===== src/rtl/led_feedback.sv =====
// Mastermind-style scorer: latches both codes on an LED_Proc rising edge,
// scores exact then misplaced matches one position per cycle, shows LEDs.
module led_feedback #(
    parameter int DISPLAY_CYCLES = 4
) (
    input  logic        clk,
    input  logic        reset,
    input  logic        LED_Proc,
    input  logic [11:0] codemaker_code,
    input  logic [11:0] codebreaker_code,
    output logic [3:0]  led_exact,
    output logic [3:0]  led_partial,
    output logic [2:0]  exact_count,
    output logic [2:0]  partial_count,
    output logic        all_match,
    output logic        busy,
    output logic        done
);

    typedef enum logic [2:0] {
        IDLE, EXACT, PARTIAL, SHOW, DONE
    } state_t;

    localparam logic [7:0] DispLast = 8'(DISPLAY_CYCLES - 1);

    state_t      state_q;
    logic        led_proc_q;
    logic [11:0] maker_q;
    logic [11:0] breaker_q;
    logic [3:0]  exact_q;
    logic [3:0]  partial_q;
    logic [3:0]  consumed_q;
    logic [2:0]  exact_cnt_q;
    logic [2:0]  partial_cnt_q;
    logic [1:0]  pos_q;
    logic [7:0]  disp_q;

    logic        start;
    logic [2:0]  mk_sym;
    logic [2:0]  bk_sym;
    logic        exact_hit_d;
    logic        part_hit_d;
    logic [1:0]  part_j_d;

    function automatic logic [2:0] letter(
        input logic [11:0] code,
        input logic [1:0]  k
    );
        logic [2:0] s;
        unique case (k)
            2'd0: s = code[2:0];
            2'd1: s = code[5:3];
            2'd2: s = code[8:6];
            default: s = code[11:9];
        endcase
        return s;
    endfunction

    assign start  = LED_Proc & ~led_proc_q & (state_q == IDLE);
    assign mk_sym = letter(maker_q, pos_q);
    assign bk_sym = letter(breaker_q, pos_q);

    assign exact_hit_d = (mk_sym == bk_sym) && (bk_sym != 3'd0);

    // First free maker slot, searched 3 down to 0, matching breaker letter pos_q.
    always_comb begin
        logic [1:0] jj;
        part_hit_d = 1'b0;
        part_j_d   = 2'd0;
        jj         = 2'd0;
        if (!exact_q[pos_q] && bk_sym != 3'd0) begin
            for (int k = 0; k < 4; k++) begin
                jj = 2'(3 - k);
                if (!part_hit_d && !exact_q[jj] && !consumed_q[jj]
                    && letter(maker_q, jj) == bk_sym) begin
                    part_hit_d = 1'b1;
                    part_j_d   = jj;
                end
            end
        end
    end

    always_ff @(posedge clk or negedge reset) begin
        if (!reset) begin
            state_q       <= IDLE;
            led_proc_q    <= 1'b1;
            maker_q       <= '0;
            breaker_q     <= '0;
            exact_q       <= '0;
            partial_q     <= '0;
            consumed_q    <= '0;
            exact_cnt_q   <= '0;
            partial_cnt_q <= '0;
            pos_q         <= '0;
            disp_q        <= '0;
        end else begin
            led_proc_q <= LED_Proc;
            unique case (state_q)
                IDLE: begin
                    if (start) begin
                        maker_q       <= codemaker_code;
                        breaker_q     <= codebreaker_code;
                        exact_q       <= '0;
                        partial_q     <= '0;
                        consumed_q    <= '0;
                        exact_cnt_q   <= '0;
                        partial_cnt_q <= '0;
                        pos_q         <= 2'd3;
                        state_q       <= EXACT;
                    end
                end
                EXACT: begin
                    if (exact_hit_d) begin
                        exact_q[pos_q] <= 1'b1;
                        exact_cnt_q    <= exact_cnt_q + 3'd1;
                    end
                    pos_q <= pos_q - 2'd1;
                    if (pos_q == 2'd0) state_q <= PARTIAL;
                end
                PARTIAL: begin
                    if (part_hit_d) begin
                        partial_q[pos_q]     <= 1'b1;
                        consumed_q[part_j_d] <= 1'b1;
                        partial_cnt_q        <= partial_cnt_q + 3'd1;
                    end
                    pos_q <= pos_q - 2'd1;
                    if (pos_q == 2'd0) begin
                        disp_q  <= '0;
                        state_q <= SHOW;
                    end
                end
                SHOW: begin
                    disp_q <= disp_q + 8'd1;
                    if (disp_q == DispLast) state_q <= DONE;
                end
                DONE: state_q <= IDLE;
                default: state_q <= IDLE;
            endcase
        end
    end

    assign led_exact     = (state_q == SHOW) ? exact_q : 4'd0;
    assign led_partial   = (state_q == SHOW) ? partial_q : 4'd0;
    assign exact_count   = exact_cnt_q;
    assign partial_count = partial_cnt_q;
    assign all_match     = (exact_cnt_q == 3'd4);
    assign busy          = (state_q == EXACT) || (state_q == PARTIAL)
                           || (state_q == SHOW);
    assign done          = (state_q == DONE);

endmodule


===== config.mk =====
export PLATFORM = asap7
export DESIGN_NAME = led_feedback
export DESIGN_NICKNAME = d
export VERILOG_FILES = /design/src/rtl/led_feedback.sv
export SDC_FILE = /design/constraint.sdc
export NUM_CORES = 1
export LEC_CHECK = 0
export ABC_AREA = 1
export BUFFER_PORTS_ARGS = -buffer_cell BUFx4_ASAP7_75t_R
export CAP_MARGIN = 20
export CORE_AREA = 1 1 13.4 13.6
export CORNER = TC
export CTS_CLUSTER_DIAMETER = 8
export DETAILED_ROUTE_END_ITERATION = 10
export DIE_AREA = 0 0 14.4 14.6
export PLACE_DENSITY_LB_ADDON = 0.05
export SLEW_MARGIN = 40
export SYNTH_ARGS = -nofsm -noshare
export SYNTH_HDL_FRONTEND = slang
export SYNTH_SLANG_ARGS = --single-unit

===== constraint.sdc =====
# times in ps, capacitances in fF
create_clock -name clk -period 452 [get_ports clk]
set_input_delay 90.4 -clock clk [delete_from_list [all_inputs] [get_ports clk]]
set_output_delay 90.4 -clock clk [all_outputs]
set_load 5 [all_outputs]

---- Yosys cells after proc, flatten, opt, wreduce, memory -nomap -nowiden ----
Index checks and enable logic that the tools add are counted.
cells by class
  add/subtract/negate cells ............... 4
  magnitude comparators ................... 4
  equality and inequality tests ........... 19
  mux-type cells .......................... 44
  bitwise logic cells ..................... 6
  reductions and logical operators ........ 43
operator list
  operator             number
  $mux 4               6
  $pmux 4 s2           3
  $mux 3               7
  $pmux 3 s3           2
  $pmux 8 s2           1
  $eq 3x3->1           5
  $logic_and 1x1->1    15
  $logic_not 1->1      12
  $mux 2               6
  $ne 2x2->1 const B   6
  $or 4x4->4           3
  $pmux 3 s2           2
  $pmux 3 s4           1
  $mux 1               11
  $add 8x1->8 const B  1
  $eq 8x2->1 const B   1
  $mux 8               1
  $reduce_bool 2->1    4
  $add 3x1->3 const B  2
  $eq 3x2->1 const B   2
  $eq 3x3->1 const B   2
  $lt 2x3->1 const B   2
  $reduce_and 2->1     3
  $reduce_and 3->1     2
  16 further kinds     20
storage, ports and cells
  flip-flop bits (word level) ............. 56
  bits of input ports ..................... 27
  logic and storage cells ................. 131

---- Longest topological paths before layout ----
Gate-level depths: netlist of the first run.
  word-level depth ........................ 31
  mapped depth ............................ 14
  depth with buffers taken out ............ 13

---- Worst setup path before layout of the first run ----
No wires, ideal clock.
  kind .................................... register -> register
  from .................................... register pos_q[1]
  to ...................................... register partial_cnt_q[1] (netlist: partial_count[1])
  library setup time ...................... 21.0 ps
  arrival ................................. 353.6 ps
  data required time ...................... 431.0 ps
  path slack .............................. 77.3 ps
  cell stages (with the launch flop) ...... 14
  path buffers ............................ 2
  clock period less this slack ............ 374.7 ps
  path through ............................ DFFASRHQNx1 -> BUFx12f -> NAND2x2 -> NOR2x1 -> NOR2x1 -> NAND2x2 -> OAI21x1 -> INVx3 -> AOI21x1 -> INVx2 -> OAI21x1 -> BUFx12f -> NAND2x2 -> NAND2x2
between the ends
  cells in the longest elaborated chain, start to end .. 26
  elaborated cells between the ends (all ways) .. 36
  those cells by class .................... eq/ne: 7; mux: 11; reduce/logical: 18
RTL lines
  item                                RTL line  source
  start, declared                     35        logic [1:0] pos_q;
  start signal, assigned              117       pos_q <= pos_q - 2'd1;
  start signal, assigned              126       pos_q <= pos_q - 2'd1;
  $eq 2x2->1 (tied with other cells)  50        unique case (k)
  $pmux 3 s3                          50
  $eq 3x3->1                          75        && letter(maker_q, jj) == bk_sym) begin
  $logic_and 1x1->1                   75
  $mux 1                              74        if (!part_hit_d && !exact_q[jj] && !consumed_q[jj]
  $mux 1                              71        if (!exact_q[pos_q] && bk_sym != 3'd0) begin
  $logic_not 1->1                     74
  $logic_and 1x1->1 (2 in a row)      74
  [8 not listed]                      --
  $mux 1                              71
  $logic_not 1->1                     74
  $logic_and 1x1->1 (2 in a row)      74
  $logic_and 1x1->1                   75
  $mux 1                              74
  $mux 1 (*)                          71
  $ne 2x2->1 (no line) (*)            --
  $reduce_and 3->1 (no line) (*)      --
  end signal, assigned                124       partial_cnt_q <= partial_cnt_q + 3'd1;
  end, declared                       34        logic [2:0] partial_cnt_q;
Mark *: on every way between the ends. The rest lies on a longest branch, timed or not. The select of a mux whose other input is x is not followed.
A chain may end at the register's enable or synchronous reset.

---- Final worst setup path of the first run ----
  from .................................... register pos_q[1]
  to ...................................... register partial_cnt_q[0] (netlist: partial_count[0])
The elaborated chain is that of the path after synthesis.

==> PnR_summary.wiki, run 1 <==
{| class="wikitable"
! Metric !! Value
|-
| Post-detailed-placement half-perimeter wirelength || 927 µm
|-
| Clock Skew || 4.63 ps
|-
| Count of yosys warnings during synthesis || 1
|-
| Global-route wire length before repair || 1950 µm
|-
| Hold-critical path endpoint || led_proc_q
|-
| Worst skew pair latency || 63 ps
|-
| TritonCTS clock tree || built
|-
| Slew margin rel. || 54.4%
|-
| Count of pins on the block boundary || 44
|-
| Outcome || complete, no violations
|-
| Syn Std Cell Area || 61.4 µm²
|-
| R2r endpoint || partial_count[0]
|-
| Synth async-reset ratio || 100%
|-
| Number of different library cells in the post-synthesis netlist || 31
|-
| Library cell contributing the largest single delay on the critical path || DFFASRHQNx1
|-
| Internal power component || 541 µW
|-
| Critical hold path startpoint || LED_Proc
|-
| Average size of a mapped cell || 0.132 µm²
|-
| Die Y-Extent || 14.6 µm
|-
| Most common cell in the synthesized netlist || INVx1
|-
| Final setup violation count || 0
|-
| Clock input transition at the sequential cells of the worst setup and hold paths || 35 ps
|-
| Fmax achieved || 2330 MHz
|-
| Number of inserted diodes || 0
|-
| Input/output buffers || 43
|-
| Dominant synthesized flop cell || DFFASRHQNx1
|-
| Max-slew violations || 0
|-
| Arrival time at the worst endpoint || 476 ps
|-
| Maximum root-to-sink buffer count || 2
|-
| Total overflow reported by the global router || 0
|-
| Ratio of final minimum period to clock period || 94.9%
|-
| Worst-path maximum fanout || 15
|-
| Worst path required time || 499 ps
|-
| Setup repair bufs after CTS || 0
|-
| Average wire length per cell after detail routing || 1.81 µm
|-
| Sinks on the clock net || 56
|-
| Proportion of total power due to net switching || 53.8%
|-
| Part of the power in registers || 25.0%
|-
| Top cells by count, synth || 65 x INVx1, 64 x NOR2x1, 58 x NAND2x1
|-
| Cell count of the worst hold path || 1
|-
| Total Neg Setup Slack || 0 ps
|-
| Via count of the first global-routing pass || 3919
|-
| Final period demand of the worst path || 429 ps
|-
| Count of final hold-check violations || 0
|-
| Cell type contributing the most total cell area after synthesis || DFFASRHQNx1
|-
| Clock root buffer || BUFx4
|-
| Maximum level of the CTS H-tree || 2
|-
| Kind of end point of the critical path || register
|-
| Cell-by-cell listing of the critical path || BUFx6f > NOR2x2 > NAND2x1 > NAND2x1 > NOR2x2 > NAND2x2 > OAI21x1 > INVx3 > AOI21x1 > INVx2 > OAI21x1 > BUFx3 > NOR2x1 > NOR2x1
|-
| Leakage || 48.1 nW
|-
| Routability-driven placement congestion ratio || 0.542
|-
| Overall routed net length || 1180 µm
|-
| Placeable core region || 154 µm²
|-
| Share of cells above drive strength 1 || 22.2%
|-
| Final WS setup || 23.1 ps
|-
| Hold_buf cts || 0
|-
| Number of DRC violations after detailed routing || 0
|-
| Power density over the cells || 16700 nW/µm²
|-
| Count of TritonRoute iterations in the first routing pass || 2
|-
| Number of design-rule violations left by the first detailed-router iteration || 91
|-
| FF+latch count, synth || 56
|-
| Worst slack after detailed placement || 31.9 ps
|-
| Antenna viol nets, final || 0
|-
| Setup repair after global routing missed its margin || false
|-
| Least-Margin Pin Slew || 146 ps
|-
| Number of vias per cell || 6.14
|-
| IR drop worst, VDD || 0.00333 V
|-
| Cell count after synthesis || 465
|-
| Reg2reg start || pos_q[1]
|-
| Path category of the worst min-delay check || input pin to register
|-
| Startpoint-to-endpoint class of the critical path || register to register
|-
| Number of rows in the core area || 46
|-
| Setup slack on the worst flop-to-flop path || 23 ps
|-
| Worst setup SP type || register
|-
| Die boundary width || 14.4 µm
|-
| Nets || 588
|-
| TritonCTS buffer count || 5
|-
| Cell depth of the worst flop-to-flop path || 14
|-
| Power spent charging and discharging nets || 630 µW
|-
| Vias || 4016
|-
| Maximum number of pins on one net before global-route repair || 57
|-
| Max-Cap Viols || 0
|-
| Gate power share || 68.3%
|-
| Die area || 210 µm²
|-
| GRT Total Usage || 7.27%
|-
| Synth top area cells || DFFASRHQNx1 35%, NOR2x1 9.1%, NAND2x1 8.3%
|-
| Post-CTS resize count || 0
|-
| Fill cell instance count of the final layout || 846
|-
| Delay contributed by the slowest stage of the critical path || 72 ps
|-
| Share of the synthesized area in the top cell type || 34.6%
|-
| Sequential share of the synthesized area || 34.6%
|-
| Area delta synth->final || 14.5%
|-
| Relative contribution of the clock network to total power || 6.8%
|-
| Starting density of the core || 39.9%
|}
final cells by class:
cell class	instances	area (µm²)	area share, %
Multi-Input combinational cell	323	34.8	49.6
Sequential cell	56	21.2	30.2
Timing Repair Buffer	49	5.03	7.16
Inverter	70	3.19	4.54
Tap cell	92	2.68	3.82
Tie cell	56	2.45	3.49
Clock buffer	5	0.510	0.726
Clock inverter	3	0.321	0.457
power groups by stage:
| stage | combinational (mW) | clock, mW | sequential [mW] |
|---|---|---|---|
| global placement | 0.798 | 0 | 0.298 |
| floorplan | 0.742 | 0 | 0.280 |
| global route | 0.843 | 0.0858 | 0.298 |
| detailed placement | 0.803 | 0 | 0.298 |
| CTS | 0.805 | 0.0819 | 0.294 |
| finish | 0.799 | 0.0792 | 0.292 |
worst max-delay path: cells and delay by family, from the launching register on:
kind                   cells  cell delay [ps]
DFF                        1               72
and+or+nand+nor            7              144
buffers and inverters      4              105
AOI/OAI and AO/OA          3               82
cells in the final DEF (no fill, tap or decap), drive strengths merged:
master and n:
NAND2 85, INV 73, NOR2 70, DFFASRHQN 56, TIEHI 56, BUF 54
AO21 34, OAI21 25, AND3 21, NAND3 19, AOI21 16, OA21 15
NOR3 10, AND2 7, XOR2 5, AO22 4, OAI22 3, OR3 2
AO32 2, OR4 1, AO221 1, OA211 1, AOI22 1, XNOR2 1
kinds of logic after synthesis:
group | Yosys count | synth area share [%]
compound gates | 102 | 17.8
xor+xnor | 6 | 1.57
buf+inv | 85 | 8.53
flops | 56 | 34.6
other cells | 1 | 0.0713
simple gates | 215 | 37.5
routing by layer:
layer  track usage, %  vias to the layer above  wire, µm
M1                  -                     1614         -
M7                  0                        -         0
M5               2.17                        0        35
M2               17.1                     2262       527
M3               14.5                      104       584
M6                  0                        0         0
M4               1.48                       36        36
flip-flops by register name, indices dropped and copies added (netlist names), 4 cells and up:
name and count:
breaker_q 12, consumed_q 4, exact_q 4, partial_q 4, disp_q 8, maker_q 12
how the worst max path moves through the flow:
stage                   from  slack, ps                to  depth (start not counted)
floorplan           pos_q[1]         77  partial_count[1]                         13
global placement    pos_q[1]         39      partial_q[3]                         13
detailed placement  pos_q[1]         32      partial_q[3]                         13
CTS                 pos_q[1]         29  partial_count[0]                         14
global route        pos_q[1]          3  partial_count[0]                         14
finish              pos_q[1]         23  partial_count[0]                         14
through the flow:
step / hold WS, ps / total power, mW / utilization [%] / area (µm²) / std cells
finish: 31.9 / 1.17 / 45.7 / 70.3 / 654
global route: 26.9 / 1.23 / 45.7 / 70.3 / 654
CTS: 28.9 / 1.18 / 45.7 / 70.3 / 654
detailed placement: 61.7 / 1.10 / 45.2 / 69.4 / 646
global placement: 61.1 / 1.10 / 45.2 / 69.4 / 646
floorplan: 58.8 / 1.02 / - / 63.8 / 520
(Power assumes the default switching activity.)
==> run 2, diff against run 1 <==
--- a/config.mk
+++ b/config.mk
@@ -13,7 +13,6 @@
 export CTS_CLUSTER_DIAMETER = 8
 export DETAILED_ROUTE_END_ITERATION = 10
 export DIE_AREA = 0 0 14.4 14.6
-export PLACE_DENSITY_LB_ADDON = 0.05
 export SLEW_MARGIN = 40
 export SYNTH_ARGS = -nofsm -noshare
 export SYNTH_HDL_FRONTEND = slang
==> run 2 against run 1 <==
Effect of this change:
- die area unchanged
- global-route usage fell by 0.26 points
- sequential share of layout area barely moved
- final area increased by 0.12%
- clock skew is 0.24 ps higher
- register-to-register slack improved by 14 ps
- setup slack gained 14 ps
- critical path depth unchanged
- wire length fell by 4.2%
- highest routed layer unchanged
==> PnR_summary.wiki, run 2 (synthesis results as in run 1) <==
{| class="wikitable"
! Metric !! Value
|-
| Outcome || complete, no violations
|-
| TritonCTS clock tree || built
|-
| Startpoint-to-endpoint class of the critical path || register to register
|-
| Number of vias per cell || 6.18 (+0.60%)
|-
| Max-Cap Viols || 0 (unchanged)
|-
| Die Y-Extent || 14.6 µm (unchanged)
|-
| Utilization after layout || 45.8% (+0.057 points)
|-
| Worst-case hold slack || 32.5 ps (+0.576 ps)
|-
| Final setup violation count || 0 (unchanged)
|-
| Average wire length per cell after detail routing || 1.73 µm (-4.2%)
|-
| IR drop worst, VDD || 0.00408 V (+23%)
|-
| Routability-driven placement congestion ratio || 0.559 (+3.2%)
|-
| Antenna viol nets, final || 0 (unchanged)
|-
| Setup repair after global routing missed its margin || false
|-
| Vias || 4040 (+0.60%)
|-
| Input/output buffers || 43 (unchanged)
|-
| TritonCTS buffer count || 5 (unchanged)
|-
| Commonest cells after routing, fill and taps aside || 65 x INVx1, 64 x NOR2x1, 58 x NAND2x1
|-
| Instance count after placement with tap cells included || 646 (unchanged)
|-
| Largest registers in the final layout || breaker_q: 12 flops, maker_q: 12 flops, disp_q: 8 flops
|-
| Post-CTS resize count || 0 (unchanged)
|-
| Number of rows in the core area || 46 (unchanged)
|-
| Slew margin rel. || 52.2% (-2.2 points)
|-
| Path category of the worst min-delay check || input pin to register
|-
| Clock root buffer || BUFx4
|-
| Maximum root-to-sink buffer count || 2 (unchanged)
|-
| Most common library cell in the layout ignoring fill and taps || INVx1
|-
| Worst skew pair latency || 63 ps (about the same)
|-
| Total overflow reported by the global router || 0 (unchanged)
|-
| Via count of the first global-routing pass || 3954 (+0.89%)
|-
| Routed M2 length || 458 µm (-13%)
|-
| WL M3 || 580 µm (-0.68%)
|-
| Hold_buf cts || 0 (unchanged)
|-
| Setup repair bufs after CTS || 0 (unchanged)
|-
| Clock input transition at the sequential cells of the worst setup and hold paths || 32 ps (-3 ps)
|-
| Fill cell instance count of the final layout || 812 (-4.0%)
|-
| Sinks on the clock net || 56 (unchanged)
|-
| Routed wire length on M4 || 54 µm (+50%)
|-
| Global-route wire length before repair || 1890 µm (-2.9%)
|-
| Number of inserted diodes || 0 (unchanged)
|-
| Die area || 210 µm² (unchanged)
|-
| Placeable core region || 154 µm² (unchanged)
|-
| Worst setup SP type || register
|-
| Nets || 588 (unchanged)
|-
| Multi-input gate area || 34.8 µm² (unchanged)
|-
| Worst-path maximum fanout || 16 (+1)
|-
| Share of cells above drive strength 1 || 22.2% (unchanged)
|-
| Final period demand of the worst path || 414 ps (-14.5 ps)
|-
| Fmax achieved || 2410 MHz (+3.5%)
|-
| Count of TritonRoute iterations in the first routing pass || 4 (+2)
|-
| Count of pins on the block boundary || 44 (unchanged)
|-
| Area delta synth->final || 14.7%
|-
| Ratio of final minimum period to clock period || 91.7% (-3.2 points)
|-
| GRT Total Usage || 7.01% (-0.26 points)
|-
| Max-slew violations || 0 (unchanged)
|-
| Worst path required time || 497 ps (-2 ps)
|-
| Die boundary width || 14.4 µm (unchanged)
|-
| Leakage || 48.2 nW (+0.37%)
|-
| Number of DRC violations after detailed routing || 0 (unchanged)
|-
| Maximum level of the CTS H-tree || 2 (unchanged)
|-
| Non-filler cells, final || 654 (unchanged)
|-
| Storage cell area || 21.2 µm² (unchanged)
|-
| Count of final hold-check violations || 0 (unchanged)
|-
| Power density over the cells || 16600 nW/µm² (-0.29%)
|-
| Post-detailed-placement half-perimeter wirelength || 901 µm (-2.9%)
|-
| Kind of end point of the critical path || register
|-
| Overall routed net length || 1130 µm (-4.2%)
|-
| Least-Margin Pin Slew || 153 ps (+7.01 ps)
|-
| Total Neg Setup Slack || 0 ps (unchanged)
|-
| Maximum number of pins on one net before global-route repair || 57 (unchanged)
|-
| Number of design-rule violations left by the first detailed-router iteration || 78 (-14%)
|-
| Starting density of the core || 39.9% (unchanged)
|-
| Arrival time at the worst endpoint || 460 ps (-16 ps)
|-
| Clock Skew || 4.87 ps (+0.242 ps)
|}
==> run 2: cell count changes in the layout (fill, tap and decap cells not counted), sizes merged <==
cell,before,now
INV,73,72
BUF,54,55
==> run 2: worst max-delay path, stage by stage, from the launching register on <==
cell and delay, ps:
DFFASRHQNx1 64, BUFx6f 35, NOR2x2 37, NAND2x2 21
NAND2x2 21, NOR2x2 22, NAND2x2 12, OAI21x1 34
INVx3 19, AOI21x1 30, INVx2 13, OAI21x1 16
BUFx3 37, NAND2x2 15, NAND2x2 13
==> run 2: path summary, 6_finish.rpt <==
path	to	cells after the start	slack [ps]	from
setup / recovery	consumed_q[3]	14	38	pos_q[1]
hold / removal	led_proc_q	1	33	LED_Proc
setup reg to reg	consumed_q[3]	14	38	pos_q[1]
hold reg to reg	exact_count[1]	1	61	exact_count[1]
max in group asynchronous	led_proc_q	1	331	reset
min in group asynchronous	maker_q[7]	1	44	reset
==> run 2: cell type report <==
class,count,area share (%)
multi-input combinational,323,49.5
sequential,56,30.2
timing repair buffer,49,7.23
inverter,70,4.54
tap,92,3.81
tie,56,3.48
clock buffer,6,0.974
clock inverter,2,0.249
==> run 2: metrics by stage <==
| stage | power, mW | cell area (µm²) | setup slack (ps) |
|---|---|---|---|
| floorplan | 1.02 | 63.8 | 77.3 |
| global placement | 1.09 | 69.5 | 49.7 |
| detailed placement | 1.10 | 69.5 | 41.9 |
| CTS | 1.18 | 70.3 | 38.2 |
| global route | 1.22 | 70.3 | 20.6 |
| finish | 1.17 | 70.3 | 37.6 |
==> run 2: report_power, final <==
| group | switching, mW | total (mW) | internal (mW) |
|---|---|---|---|
| registers | 0.0772 | 0.292 | 0.215 |
| logic | 0.495 | 0.798 | 0.303 |
| clock network | 0.0496 | 0.0796 | 0.0300 |
| total | 0.621 | 1.17 | 0.548 |
==> run 2: per-layer routing <==
layer	track usage, %	vias up	share of wire (%)
M2	15.5	2249	40
M1	-	1614	-
M6	0	0	0
M4	1.44	38	4.8
M3	14.6	139	51
M5	2.45	0	3.5
M7	0	-	0
